File: src/rtl/spike_pkg.sv
// Shared types and widths for the spike generator: pulse and window FSM
// state encodings plus the spike-count width.
package spike_pkg;

  localparam int SPIKE_CNT_W = 32;

  typedef enum logic [1:0] {P_LOW, P_HIGH, P_GAP} pulse_state_t;
  typedef enum logic       {W_IDLE, W_RUN}        win_state_t;

endpackage

File: src/rtl/spike_pulse_shaper.sv
// Turns single-cycle due strobes into fixed-width spikes with an equal low gap,
// queueing excess strobes in a saturating pending counter.
module spike_pulse_shaper
  import spike_pkg::*;
#(
  parameter int PULSE_CYCLES = 200,
  parameter int PEND_W       = 8
) (
  input  logic                   clk,
  input  logic                   reset,
  input  logic                   i_due,
  input  logic                   i_win_tick,
  output logic                   o_spike,
  output logic [PEND_W-1:0]      o_pending,
  output logic                   o_overflow,
  output logic [SPIKE_CNT_W-1:0] o_emit_cnt,
  output pulse_state_t           o_state
);

  localparam int PC_W = (PULSE_CYCLES > 1) ? $clog2(PULSE_CYCLES) : 1;
  localparam logic [PC_W-1:0]   PC_LAST  = PC_W'(PULSE_CYCLES - 1);
  localparam logic [PEND_W-1:0] PEND_MAX = '1;

  pulse_state_t           r_state;
  logic [PC_W-1:0]        r_hold_cnt;
  logic [PEND_W-1:0]      r_pending;
  logic                   r_overflow;
  logic                   r_spike;
  logic [SPIKE_CNT_W-1:0] r_win_emit;
  logic [SPIKE_CNT_W-1:0] r_emit_cnt;

  logic w_work;
  logic w_hold_done;
  logic w_start;

  assign w_work      = (r_pending != '0) | i_due;
  assign w_hold_done = (r_hold_cnt == PC_LAST);
  // The last GAP cycle may launch the next spike directly, giving a 2*PULSE_CYCLES period.
  assign w_start     = w_work & ((r_state == P_LOW) | ((r_state == P_GAP) & w_hold_done));

  always_ff @(posedge clk) begin
    if (reset) begin
      r_state    <= P_LOW;
      r_hold_cnt <= '0;
      r_pending  <= '0;
      r_overflow <= 1'b0;
      r_spike    <= 1'b0;
      r_win_emit <= '0;
      r_emit_cnt <= '0;
    end else begin
      case (r_state)
        P_LOW: begin
          if (w_start) begin
            r_state    <= P_HIGH;
            r_spike    <= 1'b1;
            r_hold_cnt <= '0;
          end
        end
        P_HIGH: begin
          if (w_hold_done) begin
            r_state    <= P_GAP;
            r_spike    <= 1'b0;
            r_hold_cnt <= '0;
          end else begin
            r_hold_cnt <= r_hold_cnt + 1'b1;
          end
        end
        P_GAP: begin
          if (w_hold_done) begin
            r_hold_cnt <= '0;
            if (w_start) begin
              r_state <= P_HIGH;
              r_spike <= 1'b1;
            end else begin
              r_state <= P_LOW;
            end
          end else begin
            r_hold_cnt <= r_hold_cnt + 1'b1;
          end
        end
        default: begin
          r_state <= P_LOW;
          r_spike <= 1'b0;
        end
      endcase

      if (i_due && !w_start) begin
        if (r_pending == PEND_MAX) r_overflow <= 1'b1;
        else                       r_pending  <= r_pending + 1'b1;
      end else if (!i_due && w_start) begin
        r_pending <= r_pending - 1'b1;
      end

      // A spike launched on the tick cycle belongs to the window that tick opens.
      if (i_win_tick) begin
        r_emit_cnt <= r_win_emit;
        r_win_emit <= {{(SPIKE_CNT_W-1){1'b0}}, w_start};
      end else if (w_start) begin
        r_win_emit <= r_win_emit + 1'b1;
      end
    end
  end

  assign o_spike    = r_spike;
  assign o_pending  = r_pending;
  assign o_overflow = r_overflow;
  assign o_emit_cnt = r_emit_cnt;
  assign o_state    = r_state;

endmodule

File: src/rtl/spike_generator.sv
// Rate-to-spike-train converter: a DDA spreads cnt_in spikes across each slow_clk window.
// Optional SPIKE_GEN_WINDOW_MEAS_EN measures the tick interval and uses it as the window length.
module spike_generator
  import spike_pkg::*;
#(
  parameter int PULSE_CYCLES   = 200,
  parameter int DEFAULT_WINDOW = 200000,
  parameter int PEND_W         = 8
) (
  input  logic                   clk,
  input  logic                   reset,
  input  logic                   slow_clk,
  input  logic [SPIKE_CNT_W-1:0] cnt_in,
  output logic                   spike,
  output logic [SPIKE_CNT_W-1:0] emit_cnt,
  output logic [PEND_W-1:0]      pending,
  output logic                   overflow,
  output logic [SPIKE_CNT_W-1:0] window_len,
  output win_state_t             dbg_win_state,
  output pulse_state_t           dbg_pulse_state
);

  localparam logic [SPIKE_CNT_W-1:0] DEF_WL = SPIKE_CNT_W'(DEFAULT_WINDOW);

  logic                   r_sync_meta;
  logic                   r_sync;
  logic                   r_sync_d;
  win_state_t             r_win_state;
  logic [SPIKE_CNT_W-1:0] r_rate;
  logic [SPIKE_CNT_W-1:0] r_acc;

  logic                   w_win_tick;
  logic                   w_due;
  logic [SPIKE_CNT_W:0]   w_acc_next;
  logic [SPIKE_CNT_W:0]   w_acc_wrap;
  logic [SPIKE_CNT_W-1:0] w_window_len;

  assign w_win_tick = r_sync & ~r_sync_d;
  assign w_acc_next = {1'b0, r_acc} + {1'b0, r_rate};
  assign w_acc_wrap = w_acc_next - {1'b0, w_window_len};
  // A tick in the same cycle suppresses due; the accumulator restarts instead.
  assign w_due      = (r_win_state == W_RUN) & ~w_win_tick &
                      (w_acc_next >= {1'b0, w_window_len});

  always_ff @(posedge clk) begin
    if (reset) begin
      r_sync_meta <= 1'b0;
      r_sync      <= 1'b0;
      r_sync_d    <= 1'b0;
      r_win_state <= W_IDLE;
      r_rate      <= '0;
      r_acc       <= '0;
    end else begin
      r_sync_meta <= slow_clk;
      r_sync      <= r_sync_meta;
      r_sync_d    <= r_sync;
      if (w_win_tick) begin
        r_win_state <= W_RUN;
        r_rate      <= (cnt_in < w_window_len) ? cnt_in : w_window_len;
        r_acc       <= '0;
      end else if (r_win_state == W_RUN) begin
        r_acc <= w_due ? w_acc_wrap[SPIKE_CNT_W-1:0] : w_acc_next[SPIKE_CNT_W-1:0];
      end
    end
  end

`ifdef SPIKE_GEN_WINDOW_MEAS_EN
  logic [SPIKE_CNT_W-1:0] r_meas_cnt;
  logic [SPIKE_CNT_W-1:0] r_window_len;

  // r_meas_cnt holds the cycles elapsed since the previous tick, saturating.
  always_ff @(posedge clk) begin
    if (reset) begin
      r_meas_cnt   <= '0;
      r_window_len <= DEF_WL;
    end else if (w_win_tick) begin
      r_meas_cnt <= SPIKE_CNT_W'(1);
      if ((r_win_state == W_RUN) && (r_meas_cnt != '0)) r_window_len <= r_meas_cnt;
    end else if (r_meas_cnt != '1) begin
      r_meas_cnt <= r_meas_cnt + 1'b1;
    end
  end

  assign w_window_len = r_window_len;
`else
  assign w_window_len = DEF_WL;
`endif

  spike_pulse_shaper #(
    .PULSE_CYCLES(PULSE_CYCLES),
    .PEND_W      (PEND_W)
  ) u_shaper (
    .clk       (clk),
    .reset     (reset),
    .i_due     (w_due),
    .i_win_tick(w_win_tick),
    .o_spike   (spike),
    .o_pending (pending),
    .o_overflow(overflow),
    .o_emit_cnt(emit_cnt),
    .o_state   (dbg_pulse_state)
  );

  assign window_len    = w_window_len;
  assign dbg_win_state = r_win_state;

endmodule

File: config.mk
export PLATFORM = ihp-sg13g2
export DESIGN_NAME = spike_generator
export DESIGN_NICKNAME = d
export VERILOG_FILES = /design/src/rtl/spike_pkg.sv /design/src/rtl/spike_pulse_shaper.sv /design/src/rtl/spike_generator.sv
export SDC_FILE = /design/constraint.sdc
export NUM_CORES = 1
export LEC_CHECK = 0
export BUFFER_PORTS_ARGS = -buffer_cell sg13g2_buf_4
export CAP_MARGIN = 10
export CORE_MARGIN = 25
export CORE_UTILIZATION = 45
export DETAILED_ROUTE_END_ITERATION = 8
export GPL_TIMING_DRIVEN = 0
export PLACE_DENSITY = 0.65
export SETUP_SLACK_MARGIN = 0.4
export SYNTH_ARGS = -nofsm -noshare
export SYNTH_HDL_FRONTEND = slang
export SYNTH_HIERARCHICAL = 1
export SYNTH_SLANG_ARGS = --single-unit
File: constraint.sdc
create_clock -name clk -period 5.6 [get_ports clk]
set_input_delay 0.56 -clock clk [delete_from_list [all_inputs] [get_ports clk]]
set_output_delay 0.56 -clock clk [all_outputs]
set_load 0.03 [all_outputs]
Word level (Yosys, flattened, before mapping)
Index checks and enable logic that the tools add are counted.
{"block": "totals", "reg_bits": 152, "in_bits": 35}
{"block": "op_classes", "n_mux": 19, "bitwise_logic": 9, "n_reduce_logical": 16, "add_sub_neg": 6, "order_cmp": 2, "n_eq_ne": 8}
{"cell": "$mux W32", "count": 2}
{"cell": "$mux W8", "count": 5}
{"cell": "$add A32 B32 Y33", "count": 1}
{"cell": "$ge A33 B18 Y1 const B", "count": 1}
{"cell": "$add A32 B1 Y32 const B", "count": 1}
{"cell": "$lt A32 B18 Y1 const B", "count": 1}
{"cell": "$sub A32 B18 Y32 const B", "count": 1}
{"cell": "$add A8 B1 Y8 const B", "count": 2}
{"cell": "$eq A8 B8 Y1 const B", "count": 2}
{"cell": "$pmux W8 S2", "count": 1}
{"cell": "$reduce_and A2 Y1", "count": 4}
{"cell": "$reduce_bool A8 Y1", "count": 1}
{"cell": "$sub A8 B1 Y8 const B", "count": 1}
{"cell": "$mux W1", "count": 6}
{"cell": "$mux W2", "count": 3}
{"cell": "$ne A2 B1 Y1 const B", "count": 3}
{"cell": "$pmux W2 S3", "count": 1}
{"cell": "$reduce_bool A2 Y1", "count": 3}
{"cell": "$and A1 B1 Y1", "count": 5}
{"cell": "$reduce_or A2 Y1", "count": 2}
{"cell": "$pmux W1 S3", "count": 1}
{"cell": "$reduce_and A3 Y1", "count": 1}
{"cell": "$eq A2 B1 Y1 const B", "count": 1}
{"cell": "$eq A2 B2 Y1 const B", "count": 1}
{"cell": "other kinds (6)", "count": 10}

Depth between registers and ports, before layout
Gate-level depths: netlist of run 1.
{"block": "logic_depth", "ltp_word": 11, "mapped_depth": 24, "mapped_depth_nobuf": 16}

Hierarchy
Netlist of run 1, hierarchy kept.
{"module": "spike_generator", "seq_area_each_um2": 2645.4, "cells_per_inst": 633, "n_inst": 1, "area_per_inst_um2": 8378.0}
{"module": "spike_pulse_shaper", "seq_area_each_um2": 4115.1, "cells_per_inst": 483, "n_inst": 1, "area_per_inst_um2": 7925.3}

Least setup slack after synthesis of run 1
No wires, ideal clock.
{"block": "synth_path", "kind": "register to register", "start": "register r_rate[4]", "end": "register u_shaper.r_win_emit[31]", "slack_ns": 2.785, "synth_period_minus_slack_ns": 2.815, "required_ns": 5.475, "arrival_ns": 2.690, "n_path_buf": 8, "stages_incl_launch_ff": 24, "path_cell_list": "dfrbpq_1 > buf_8 > a22oi_1 > o21ai_1 > buf_4 > a22oi_1 > a221oi_1 > buf_4 > o21ai_1 > buf_4 > and3_2 > or3_1 > a22oi_1 > buf_2 > o21ai_1 > buf_8 > buf_8 > inv_1 > nor3_1 > a221oi_1 > buf_2 > nand4_1 > or4_1 > a21oi_2"}
{"block": "synth_between", "elab_chain_cells": 5}
{"item": "start: declaration", "line": "spike_generator.sv:29", "rtl": "logic [SPIKE_CNT_W-1:0] r_rate;"}
{"item": "start signal: assignment", "line": "spike_generator.sv:59", "rtl": "r_rate <= (cnt_in < w_window_len) ? cnt_in : w_window_len;"}
{"item": "$add A32 B32 Y33", "line": "spike_generator.sv:39", "rtl": "assign w_acc_next = {1'b0, r_acc} + {1'b0, r_rate};"}
{"item": "$ge A33 B18 Y1", "line": "spike_generator.sv:43", "rtl": "(w_acc_next >= {1'b0, w_window_len});"}
{"item": "$and A1 B1 Y1", "line": "spike_generator.sv:42", "rtl": "assign w_due = (r_win_state == W_RUN) & ~w_win_tick &"}
{"item": "via w_due", "line": "spike_generator.sv:33", "rtl": "logic w_due;"}
{"item": "$or A1 B1 Y1", "line": "spike_pulse_shaper.sv:36", "rtl": "assign w_work = (r_pending != '0) | i_due;"}
{"item": "$and A1 B1 Y1", "line": "spike_pulse_shaper.sv:39", "rtl": "assign w_start = w_work & ((r_state == P_LOW) | ((r_state == P_GAP) & w_hold_done));"}
{"item": "end signal: assignment", "line": "spike_pulse_shaper.sv:97", "rtl": "r_win_emit <= {{(SPIKE_CNT_W-1){1'b0}}, w_start};"}
{"item": "end signal: assignment", "line": "spike_pulse_shaper.sv:99", "rtl": "r_win_emit <= r_win_emit + 1'b1;"}
{"item": "end: declaration", "line": "spike_pulse_shaper.sv:29", "rtl": "logic [SPIKE_CNT_W-1:0] r_win_emit;"}
The timed path passes the listed nets, and every way through them passes these cells.
A chain may end at the register's enable or synchronous reset.

Worst setup path after layout of run 1
Ends and elaborated chain as after synthesis.

==> results.cfg, run 1 <==
[route]
antenna_left = 0
wire_per_inst_um = 23.3
remaining_drc_errors = 0
firstDrtPassIters = 4
vias_per_cell = 5.57
wirelength_mm = 34.1
drt-initial-drc-count = 358
via_count = 8158

[logic_synthesis]
netlist_area_um2 = 16300
synth-seq-cells = 138
synthMuxAreaShare = 0.0211
synth_compound_area_frac = 0.129
synthSimpleGateAreaFrac = 0.276
ys.flop_type = dfrbpq_1
synth_largest_area_cell = dfrbpq_1
synth_xor_area_frac = 0.0730
syn_area_per_cell_um2 = 14.6
seq_area_frac_synth = 0.415
synth_comb_area_leader = simple AND/OR/NAND/NOR gates
yosys-top-cells-area = dfrbpq_1 (41%), nor2_1 (5.1%), a21oi_1 (4.6%)
yosysWarnings = 4
synth_top_cell_area_share = 0.415
synthTopCellsByCount = dfrbpq_1 (138), nor2_1 (115), buf_1 (96)
synthDistinctLibCells = 37
synthCells = 1116
yosysMostFrequentCell = dfrbpq_1

[cells_and_area]
fin_nets = 1491
fillerInstances = 1969
instances_no_fill = 1464
syn2layout_area_growth_pct = 25.9
drive_gt1_frac = 0.113
fin_area_um2 = 20500
num_antenna_cells = 0

[timing]
setup_viol = 0
fmax_mhz = 239
worst_pin_slew_ns = 0.427
slew_headroom = 0.830
rsz0062_at_grt = no
worst_slack_ns = 1.42
min_period_ns = 4.18
finClkSkew_ns = 0.0102
hold_violations = 0
drv_fanout = 1
finalSetupTns_ns = 0
report.final.slew_viol_count = 0
period_share = 0.747

[floorplanning]
ios = 112
die_w_um = 240
start_util = 0.464
core-area_um2 = 35100
std_cell_rows = 49
taps = 0
dieArea_um2 = 57800
die-height_um = 240

[placement]
placedCellCount = 1405
numPortBuffers = 79
hpwl_mm = 27.2
gp_congestion = 0.512
dp_slack_ns = 1.41
post_dp_cell_area_um2 = 19000

[cts]
clk_pin_slew_ns = 0.03
cts_setup_buffers = 0
cts.sinks = 138
cts_tree = built
cts_hold_buf = 0
htreeDepth = 5
cts_resized = 0
cts.path.max_buffers = 3
cts-root-buf = buf_8
clk_latency_ns = 0.37
cts_made_buffers = 49

[power]
leakagePower_uw = 1.01
power_density_nw_per_um2 = 151
totalPowerFinal_uw = 3100
ir_drop_mv = 3.60

[job]
cap_violations = 0

[global_routing]
track_usage = 0.0786
grt_start_max_net_pins = 17
antenna_found_initial = 0
grt-ovfl-total = 0
grt_pass1_wl_mm = 53.9
first_global_vias = 8221

[worst_hold_path]
hold_path_class = reg -> reg

[critical_path]
cpPeakStageDelay_ns = 0.27
arrival_ns = 4.43
worstSetupEndpointType = flip-flop
reg2reg_slack_ns = 1.42
cp_slowest_cell = o21ai_1
cp.required_ns = 5.84
criticalPathCategory = reg -> reg
startpoint_type = flip-flop
cp.buffers_inverters = 12
path_delay_family = buffers and inverters
path_max_fanout = 8

[run_status]
status = complete, but fails checks
violations = max-fanout violations
==> routing by layer <==
metal,track usage,vias to the layer above,wire length [µm]
Metal5,0,-,0
Metal3,0.119,138,14100
Metal4,0,0,787
Metal1,-,4385,-
Metal2,0.205,3635,19200
==> final timing paths <==
check        depth (start not counted)                   start                              endpoint
max reg2reg                         26  r_rate[4]$_SDFFE_PP0P_  u_shaper/r_win_emit[31]$_SDFFE_PP0P_
min                                  1  r_sync_meta$_SDFF_PP0_                     r_sync$_SDFF_PP0_
max                                 26  r_rate[4]$_SDFFE_PP0P_  u_shaper/r_win_emit[31]$_SDFFE_PP0P_
min reg2reg                          1  r_sync_meta$_SDFF_PP0_                     r_sync$_SDFF_PP0_
==> per-stage QoR <==
step,utilization,hold WS [ns]
after floorplan,-,0.246
after global placement,0.531,0.249
after detailed placement,0.540,0.261
after CTS,0.585,0.270
after global routing,0.585,0.288
final,0.585,0.263
==> registers in the layout, indices dropped and copies added, names as in the netlist <==
signal,cells
u_shaper/r_hold_cnt,8
r_acc,32
r_rate,18
u_shaper/o_state,2
r_sync_d,1
r_sync_meta,1
u_shaper/o_spike,1
u_shaper/o_pending,8
r_sync,1
u_shaper/o_overflow,1
dbg_win_state,1
u_shaper/o_emit_cnt,32
u_shaper/r_win_emit,32
==> cells in the final DEF (no fill, tap or decap), types with 48 or more instances in the layout <==
master and instances:
tiehi 144, nor2_1 115, xor2_1 48, a21oi_1 82, nand2b_1 56, nand2_1 84, buf_4 87, buf_1 139
inv_1 63, o21ai_1 54, dfrbpq_1 138
==> logic make-up after synthesis <==
family	count (synthesis)
simple gates	494
compound gates	204
buf+inv	176
flops	138
xor+xnor	82
mux	19
other cells	3
==> area by class of cell <==
cell class	count	area, µm²	share of cell area
plain buffers	123	1090	0.0529
clock buffers	49	1500	0.0733
clock inverters	10	54.4	0.00265
inverters	53	288	0.0140
multi-input cells	799	8150	0.397
flip-flops and latches	138	6760	0.329
tie cells	170	1230	0.0601
repair buffers	122	1460	0.0710
==> power by group <==
group,switching (µW),internal (µW)
sequential,24.8,1390
combinational,279,189
clock,365,851
Power figures use the tool's default switching activity.
==> run 2: changes to the inputs <==
Settings changed: ABC_AREA set to 1, PLACE_DENSITY 0.65 to 0.66.
Clock period 5.6 ns to 4.05 ns, I/O delays scaled along.
==> results.cfg, run 2 <==
[run_status]
status = complete, but fails checks
violations = max-fanout violations, negative setup slack

[cells_and_area]
syn2layout_area_growth_pct = 54.5
final_common_cell = buf_1
layout_common_cells = buf_1 (348), tiehi (144), dfrbpq_1 (133)
fin_nets = 1722
fillerInstances = 1369
drive_gt1_frac = 0.248
num_antenna_cells = 0

[cts]
cts.sinks = 138
cts_tree = built
htreeDepth = 5
clk_pin_slew_ns = 0.03
cts.path.max_buffers = 3
cts_hold_buf = 0
clk_latency_ns = 0.37
cts_made_buffers = 49
cts-root-buf = buf_8

[global_routing]
antenna_found_initial = 0
track_usage = 0.0910
grt_pass1_wl_mm = 55.5
first_global_vias = 8639
grt-ovfl-total = 0
grt_start_max_net_pins = 17

[route]
wirelength_mm = 38.4
antenna_left = 0
remaining_drc_errors = 0
via_count = 8964
firstDrtPassIters = 4
vias_per_cell = 5.29
wire_per_inst_um = 22.6
drt-initial-drc-count = 545

[power]
leakagePower_uw = 0.724
ir_drop_mv = 3.83
power_density_nw_per_um2 = 220

[floorplanning]
die-height_um = 228
ios = 112
start_util = 0.464
dieArea_um2 = 52200
taps = 0
core-area_um2 = 30900
die_w_um = 228
std_cell_rows = 46

[logic_synthesis]
yosysMostFrequentCell = dfrbpq_1
syn_area_per_cell_um2 = 14.0
yosys-top-cells-area = dfrbpq_1 (47%), a21oi_1 (6.8%), nand2_1 (6.5%)
synthTopCellsByCount = dfrbpq_1 (138), nand2_1 (129), inv_1 (128)
yosysWarnings = 4
seq_area_frac_synth = 0.472
netlist_area_um2 = 14300
synth_top_cell_area_share = 0.472
synthCells = 1021
synth-seq-cells = 138
synth_largest_area_cell = dfrbpq_1
ys.flop_type = dfrbpq_1
synthDistinctLibCells = 32

[timing]
fmax_mhz = 216
hold_violations = 0
worst_slack_ns = -0.576
drv_fanout = 1
min_period_ns = 4.63
worst_pin_slew_ns = 0.444
report.final.slew_viol_count = 0
finalSetupTns_ns = -8.34
period_share = 1.14
setup_viol = 46
rsz0062_at_grt = yes
finClkSkew_ns = 0.00983
slew_headroom = 0.823

[placement]
dp_slack_ns = -0.460
hpwl_mm = 22.8
gp_congestion = 0.557
numPortBuffers = 79

[critical_path]
r2r_start = r_rate[0]$_SDFFE_PP0P_
arrival_ns = 4.88
path_max_fanout = 4
reg2reg_slack_ns = -0.58
startpoint_type = flip-flop
crit_start = r_rate[0]$_SDFFE_PP0P_
criticalPathCategory = reg -> reg
cpPeakStageDelay_ns = 0.19
cp.required_ns = 4.30
cp_common_cell = buf_1
cp_slowest_cell = dfrbpq_2
worstSetupEndpointType = flip-flop

[worst_hold_path]
hold_path_class = in -> reg
worstHoldStart = slow_clk

[job]
cap_violations = 0
[run 2: changes by cell type after synthesis, moves of 25 or more]
cell      delta
inv_1       +75
o21ai_1     +47
nand2_1     +45
buf_1       -36
xor2_1      -36
nand2b_1    -34
and2_1      -33
a21oi_1     +25
a22oi_1     -25
nand2_2     +25
[run 2: layout make-up]
type	count	area, µm²	share of cell area
Timing Repair Buffer	448	4340	0.196
Buffer	67	597	0.0269
Inverter	130	766	0.0346
Multi-Input combinational cell	683	6890	0.311
Sequential cell	138	6770	0.306
Clock buffer	49	1500	0.0679
Tie cell	170	1230	0.0557
Clock inverter	10	54.4	0.00246
[run 2: timing repair]
item	4_1_cts	5_1_grt
setup buffers	270	67
resized for setup	101	154
hold endpoints to repair	0	0
endpoints found under the setup margin	43	71
pin swaps	61	76
[run 2: per-layer routing]
layer   part of all wire  vias to the layer above  track usage  wire [µm]
Metal2              0.50                     3937        0.223      19300
Metal5           0.00016                        -            0          6
Metal3              0.42                      448        0.143      16100
Metal1                 -                     4577            -          -
Metal4             0.076                        2      0.00668       2930
[run 2: kinds of logic after synthesis]
kind of cell	share of synthesized area
buf+inv	0.0890
other cells	0.00152
simple gates	0.255
compound gates	0.140
flops	0.472
xor+xnor	0.0435
[run 2: per-stage QoR]
step                instance area (µm²)  utilization  cells  total power (µW)  hold slack (ns)
floorplan                         15600            -   1188              2450            0.246
global placement                  16700        0.541   1267              2640            0.249
detailed placement                16900        0.548   1299              2660            0.252
CTS                               20900        0.676   1628              4490            0.178
global route                      22200        0.717   1695              5050            0.170
finish                            22200        0.717   1695              4880            0.196
[run 2: path summary, 6_finish.rpt]
check             depth (start not counted)                      to
setup / recovery                         59  r_acc[31]$_SDFFE_PP0P_
hold / removal                            2  r_sync_meta$_SDFF_PP0_
setup reg to reg                         59  r_acc[31]$_SDFFE_PP0P_
hold reg to reg                           1       r_sync$_SDFF_PP0_
[run 2: worst max-delay path: cells and delay by family (launching register included)]
kind | cells | cell delay (ns)
flops | 1 | 0.19
compound gates | 1 | 0.16
buf+inv | 30 | 2.19
simple gates | 28 | 1.97
[run 2: report_power, final]
group | switching [µW] | internal, µW
clock | 510 | 1180
sequential | 69.5 | 1970
combinational | 577 | 577
total | 1160 | 3720
==> run 3: changes to the inputs <==
Settings changed: CELL_PAD_IN_SITES_DETAIL_PLACEMENT set to 1, CELL_PAD_IN_SITES_GLOBAL_PLACEMENT set to 2, CORE_UTILIZATION 45 to 37, PLACE_DENSITY 0.66 to unset, PLACE_DENSITY_LB_ADDON set to 0.1.
==> results.cfg, run 3 (synthesis gave the netlist of run 2 again) <==
[cells_and_area]
syn2layout_area_growth_pct = 36.7
final_common_cell = buf_1
fin_area_um2 = 19600
fin_nets = 1481
instances_no_fill = 1454
fillerInstances = 2707
num_antenna_cells = 0
layout_common_cells = buf_1 (176), tiehi (144), dfrbpq_1 (134)
drive_gt1_frac = 0.194

[power]
totalPowerFinal_uw = 4500
pwr-share-seq = 0.453
p_int_uw = 3460
power_density_nw_per_um2 = 230
ir_drop_mv = 4.98
p_switching_uw = 1030
clockPowerShare = 0.378
swShare = 0.229
pwr-share-comb = 0.170
leakagePower_uw = 1.11

[global_routing]
track_usage = 0.0712
grt-ovfl-total = 0
grt_start_max_net_pins = 17
first_global_vias = 7830
grt_pass1_wl_mm = 51.2
antenna_found_initial = 0

[critical_path]
arrival_ns = 4.31
startpoint_type = flip-flop
r2r_start = r_rate[0]$_SDFFE_PP0P_
endpoint = u_shaper/r_win_emit[23]$_SDFFE_PP0P_
cp_slowest_cell = dfrbpq_2
crit_start = r_rate[0]$_SDFFE_PP0P_
rr_worst_depth = 47
cp.required_ns = 4.30
worstSetupEndpointType = flip-flop
rr_endpoint = u_shaper/r_win_emit[23]$_SDFFE_PP0P_
reg2reg_slack_ns = -0.01
criticalPathCategory = reg -> reg
path_max_fanout = 6
cp_common_cell = nand2_2
cpPeakStageDelay_ns = 0.19

[cts]
htreeDepth = 5
cts.path.max_buffers = 3
clk_latency_ns = 0.37
cts.sinks = 138
cts_made_buffers = 49
cts_tree = built
clk_pin_slew_ns = 0.03
cts-root-buf = buf_8

[route]
wirelength_mm = 33.9
firstDrtPassIters = 4
remaining_drc_errors = 0
vias_per_cell = 5.04
via_count = 7332
antenna_left = 0
wire_per_inst_um = 23.3
drt-initial-drc-count = 273

[worst_hold_path]
hold_path_class = in -> reg

[timing]
worst_slack_ns = -0.0102
min_period_ns = 4.06
setup_viol = 1
worst_pin_slew_ns = 0.435
hold_violations = 0
rsz0062_at_grt = yes
finClkSkew_ns = 0.00769
period_share = 1.00
slew_headroom = 0.826
report.final.slew_viol_count = 0
fmax_mhz = 246
drv_fanout = 1

[floorplanning]
std_cell_rows = 51
ios = 112
dieArea_um2 = 60900
die_w_um = 247
die-height_um = 247
core-area_um2 = 37800
taps = 0
start_util = 0.379

[placement]
gp_congestion = 0.569
hpwl_mm = 25.6
placedCellCount = 1299
numPortBuffers = 79
post_dp_cell_area_um2 = 16900

[run_status]
status = complete, but fails checks
violations = max-fanout violations, negative setup slack

[job]
cap_violations = 0
[run 3: changes by cell type in the layout (fill, tap and decap cells not counted), moves of 16 or more]
cell	change
buf_2	-53
a21oi_2	-18
nor3_2	-17
nor3_1	+17
nor2_1	+16
buf_1	-172
nor2_2	-16
a21oi_1	+18
[run 3: through the flow]
stage | setup TNS, ns | util | worst slack [ns] | hold WS, ns
floorplan | 0 | - | 0.391 | 0.246
detailed placement | -5.11 | 0.447 | -0.409 | 0.255
CTS | -1.08 | 0.492 | -0.209 | 0.164
global placement | -5.30 | 0.441 | -0.394 | 0.248
finish | -0.0102 | 0.518 | -0.0102 | 0.189
global route | -3.99 | 0.518 | -0.420 | 0.153
[run 3: worst min-delay path by stage]
stage | from | to | slack [ns] | cells past startpoint
2_1_floorplan | r_sync_meta$_SDFF_PP0_ | r_sync$_SDFF_PP0_ | 0.25 | 1
3_3_place_gp | r_sync_meta$_SDFF_PP0_ | r_sync$_SDFF_PP0_ | 0.25 | 1
3_5_place_dp | r_sync_meta$_SDFF_PP0_ | r_sync$_SDFF_PP0_ | 0.25 | 1
4_1_cts | slow_clk | r_sync_meta$_SDFF_PP0_ | 0.16 | 2
5_1_grt | slow_clk | r_sync_meta$_SDFF_PP0_ | 0.15 | 2
6_report | slow_clk | r_sync_meta$_SDFF_PP0_ | 0.19 | 2
[run 3: timing repair]
action | 4_1_cts | 5_1_grt
pin swaps | 6 | 50
cloned | 0 | 0
endpoints found under the setup margin | 43 | 52
endpoints found under the hold margin | 0 | 0
setup buffers | 7 | 89
resized for setup | 18 | 78
hold buffers | 0 | 0
[run 3: routing by layer]
metal | vias to the layer above | global-route usage | wire length, µm
Metal3 | 42 | 0.123 | 15500
Metal2 | 3196 | 0.166 | 18200
Metal4 | 0 | 0 | 233
Metal1 | 4094 | - | -
Metal5 | - | 0 | 0
[run 3: power groups by stage]
stage               clock network, µW  logic (µW)  registers (µW)
floorplan                           0         377            2080
global placement                    0         614            2050
detailed placement                  0         634            2050
CTS                              1720         656            2040
global route                     1790         846            2050
finish                           1700         764            2040
[run 3: critical path, delay by kind of cell (launching register included)]
family / cells / cell delay [ns]
simple gates: 38 / 2.77
compound gates: 1 / 0.15
flops: 1 / 0.19
buf+inv: 7 / 0.63
xor+xnor: 1 / 0.19
[run 3: final cells by class]
cell class	count	area [µm²]	share of cell area
Sequential cell	138	6770	0.345
Tie cell	170	1230	0.0630
Clock inverter	10	54.4	0.00278
Buffer	67	597	0.0305
Inverter	130	749	0.0382
Clock buffer	49	1500	0.0768
Multi-Input combinational cell	683	6560	0.335
Timing Repair Buffer	207	2130	0.109
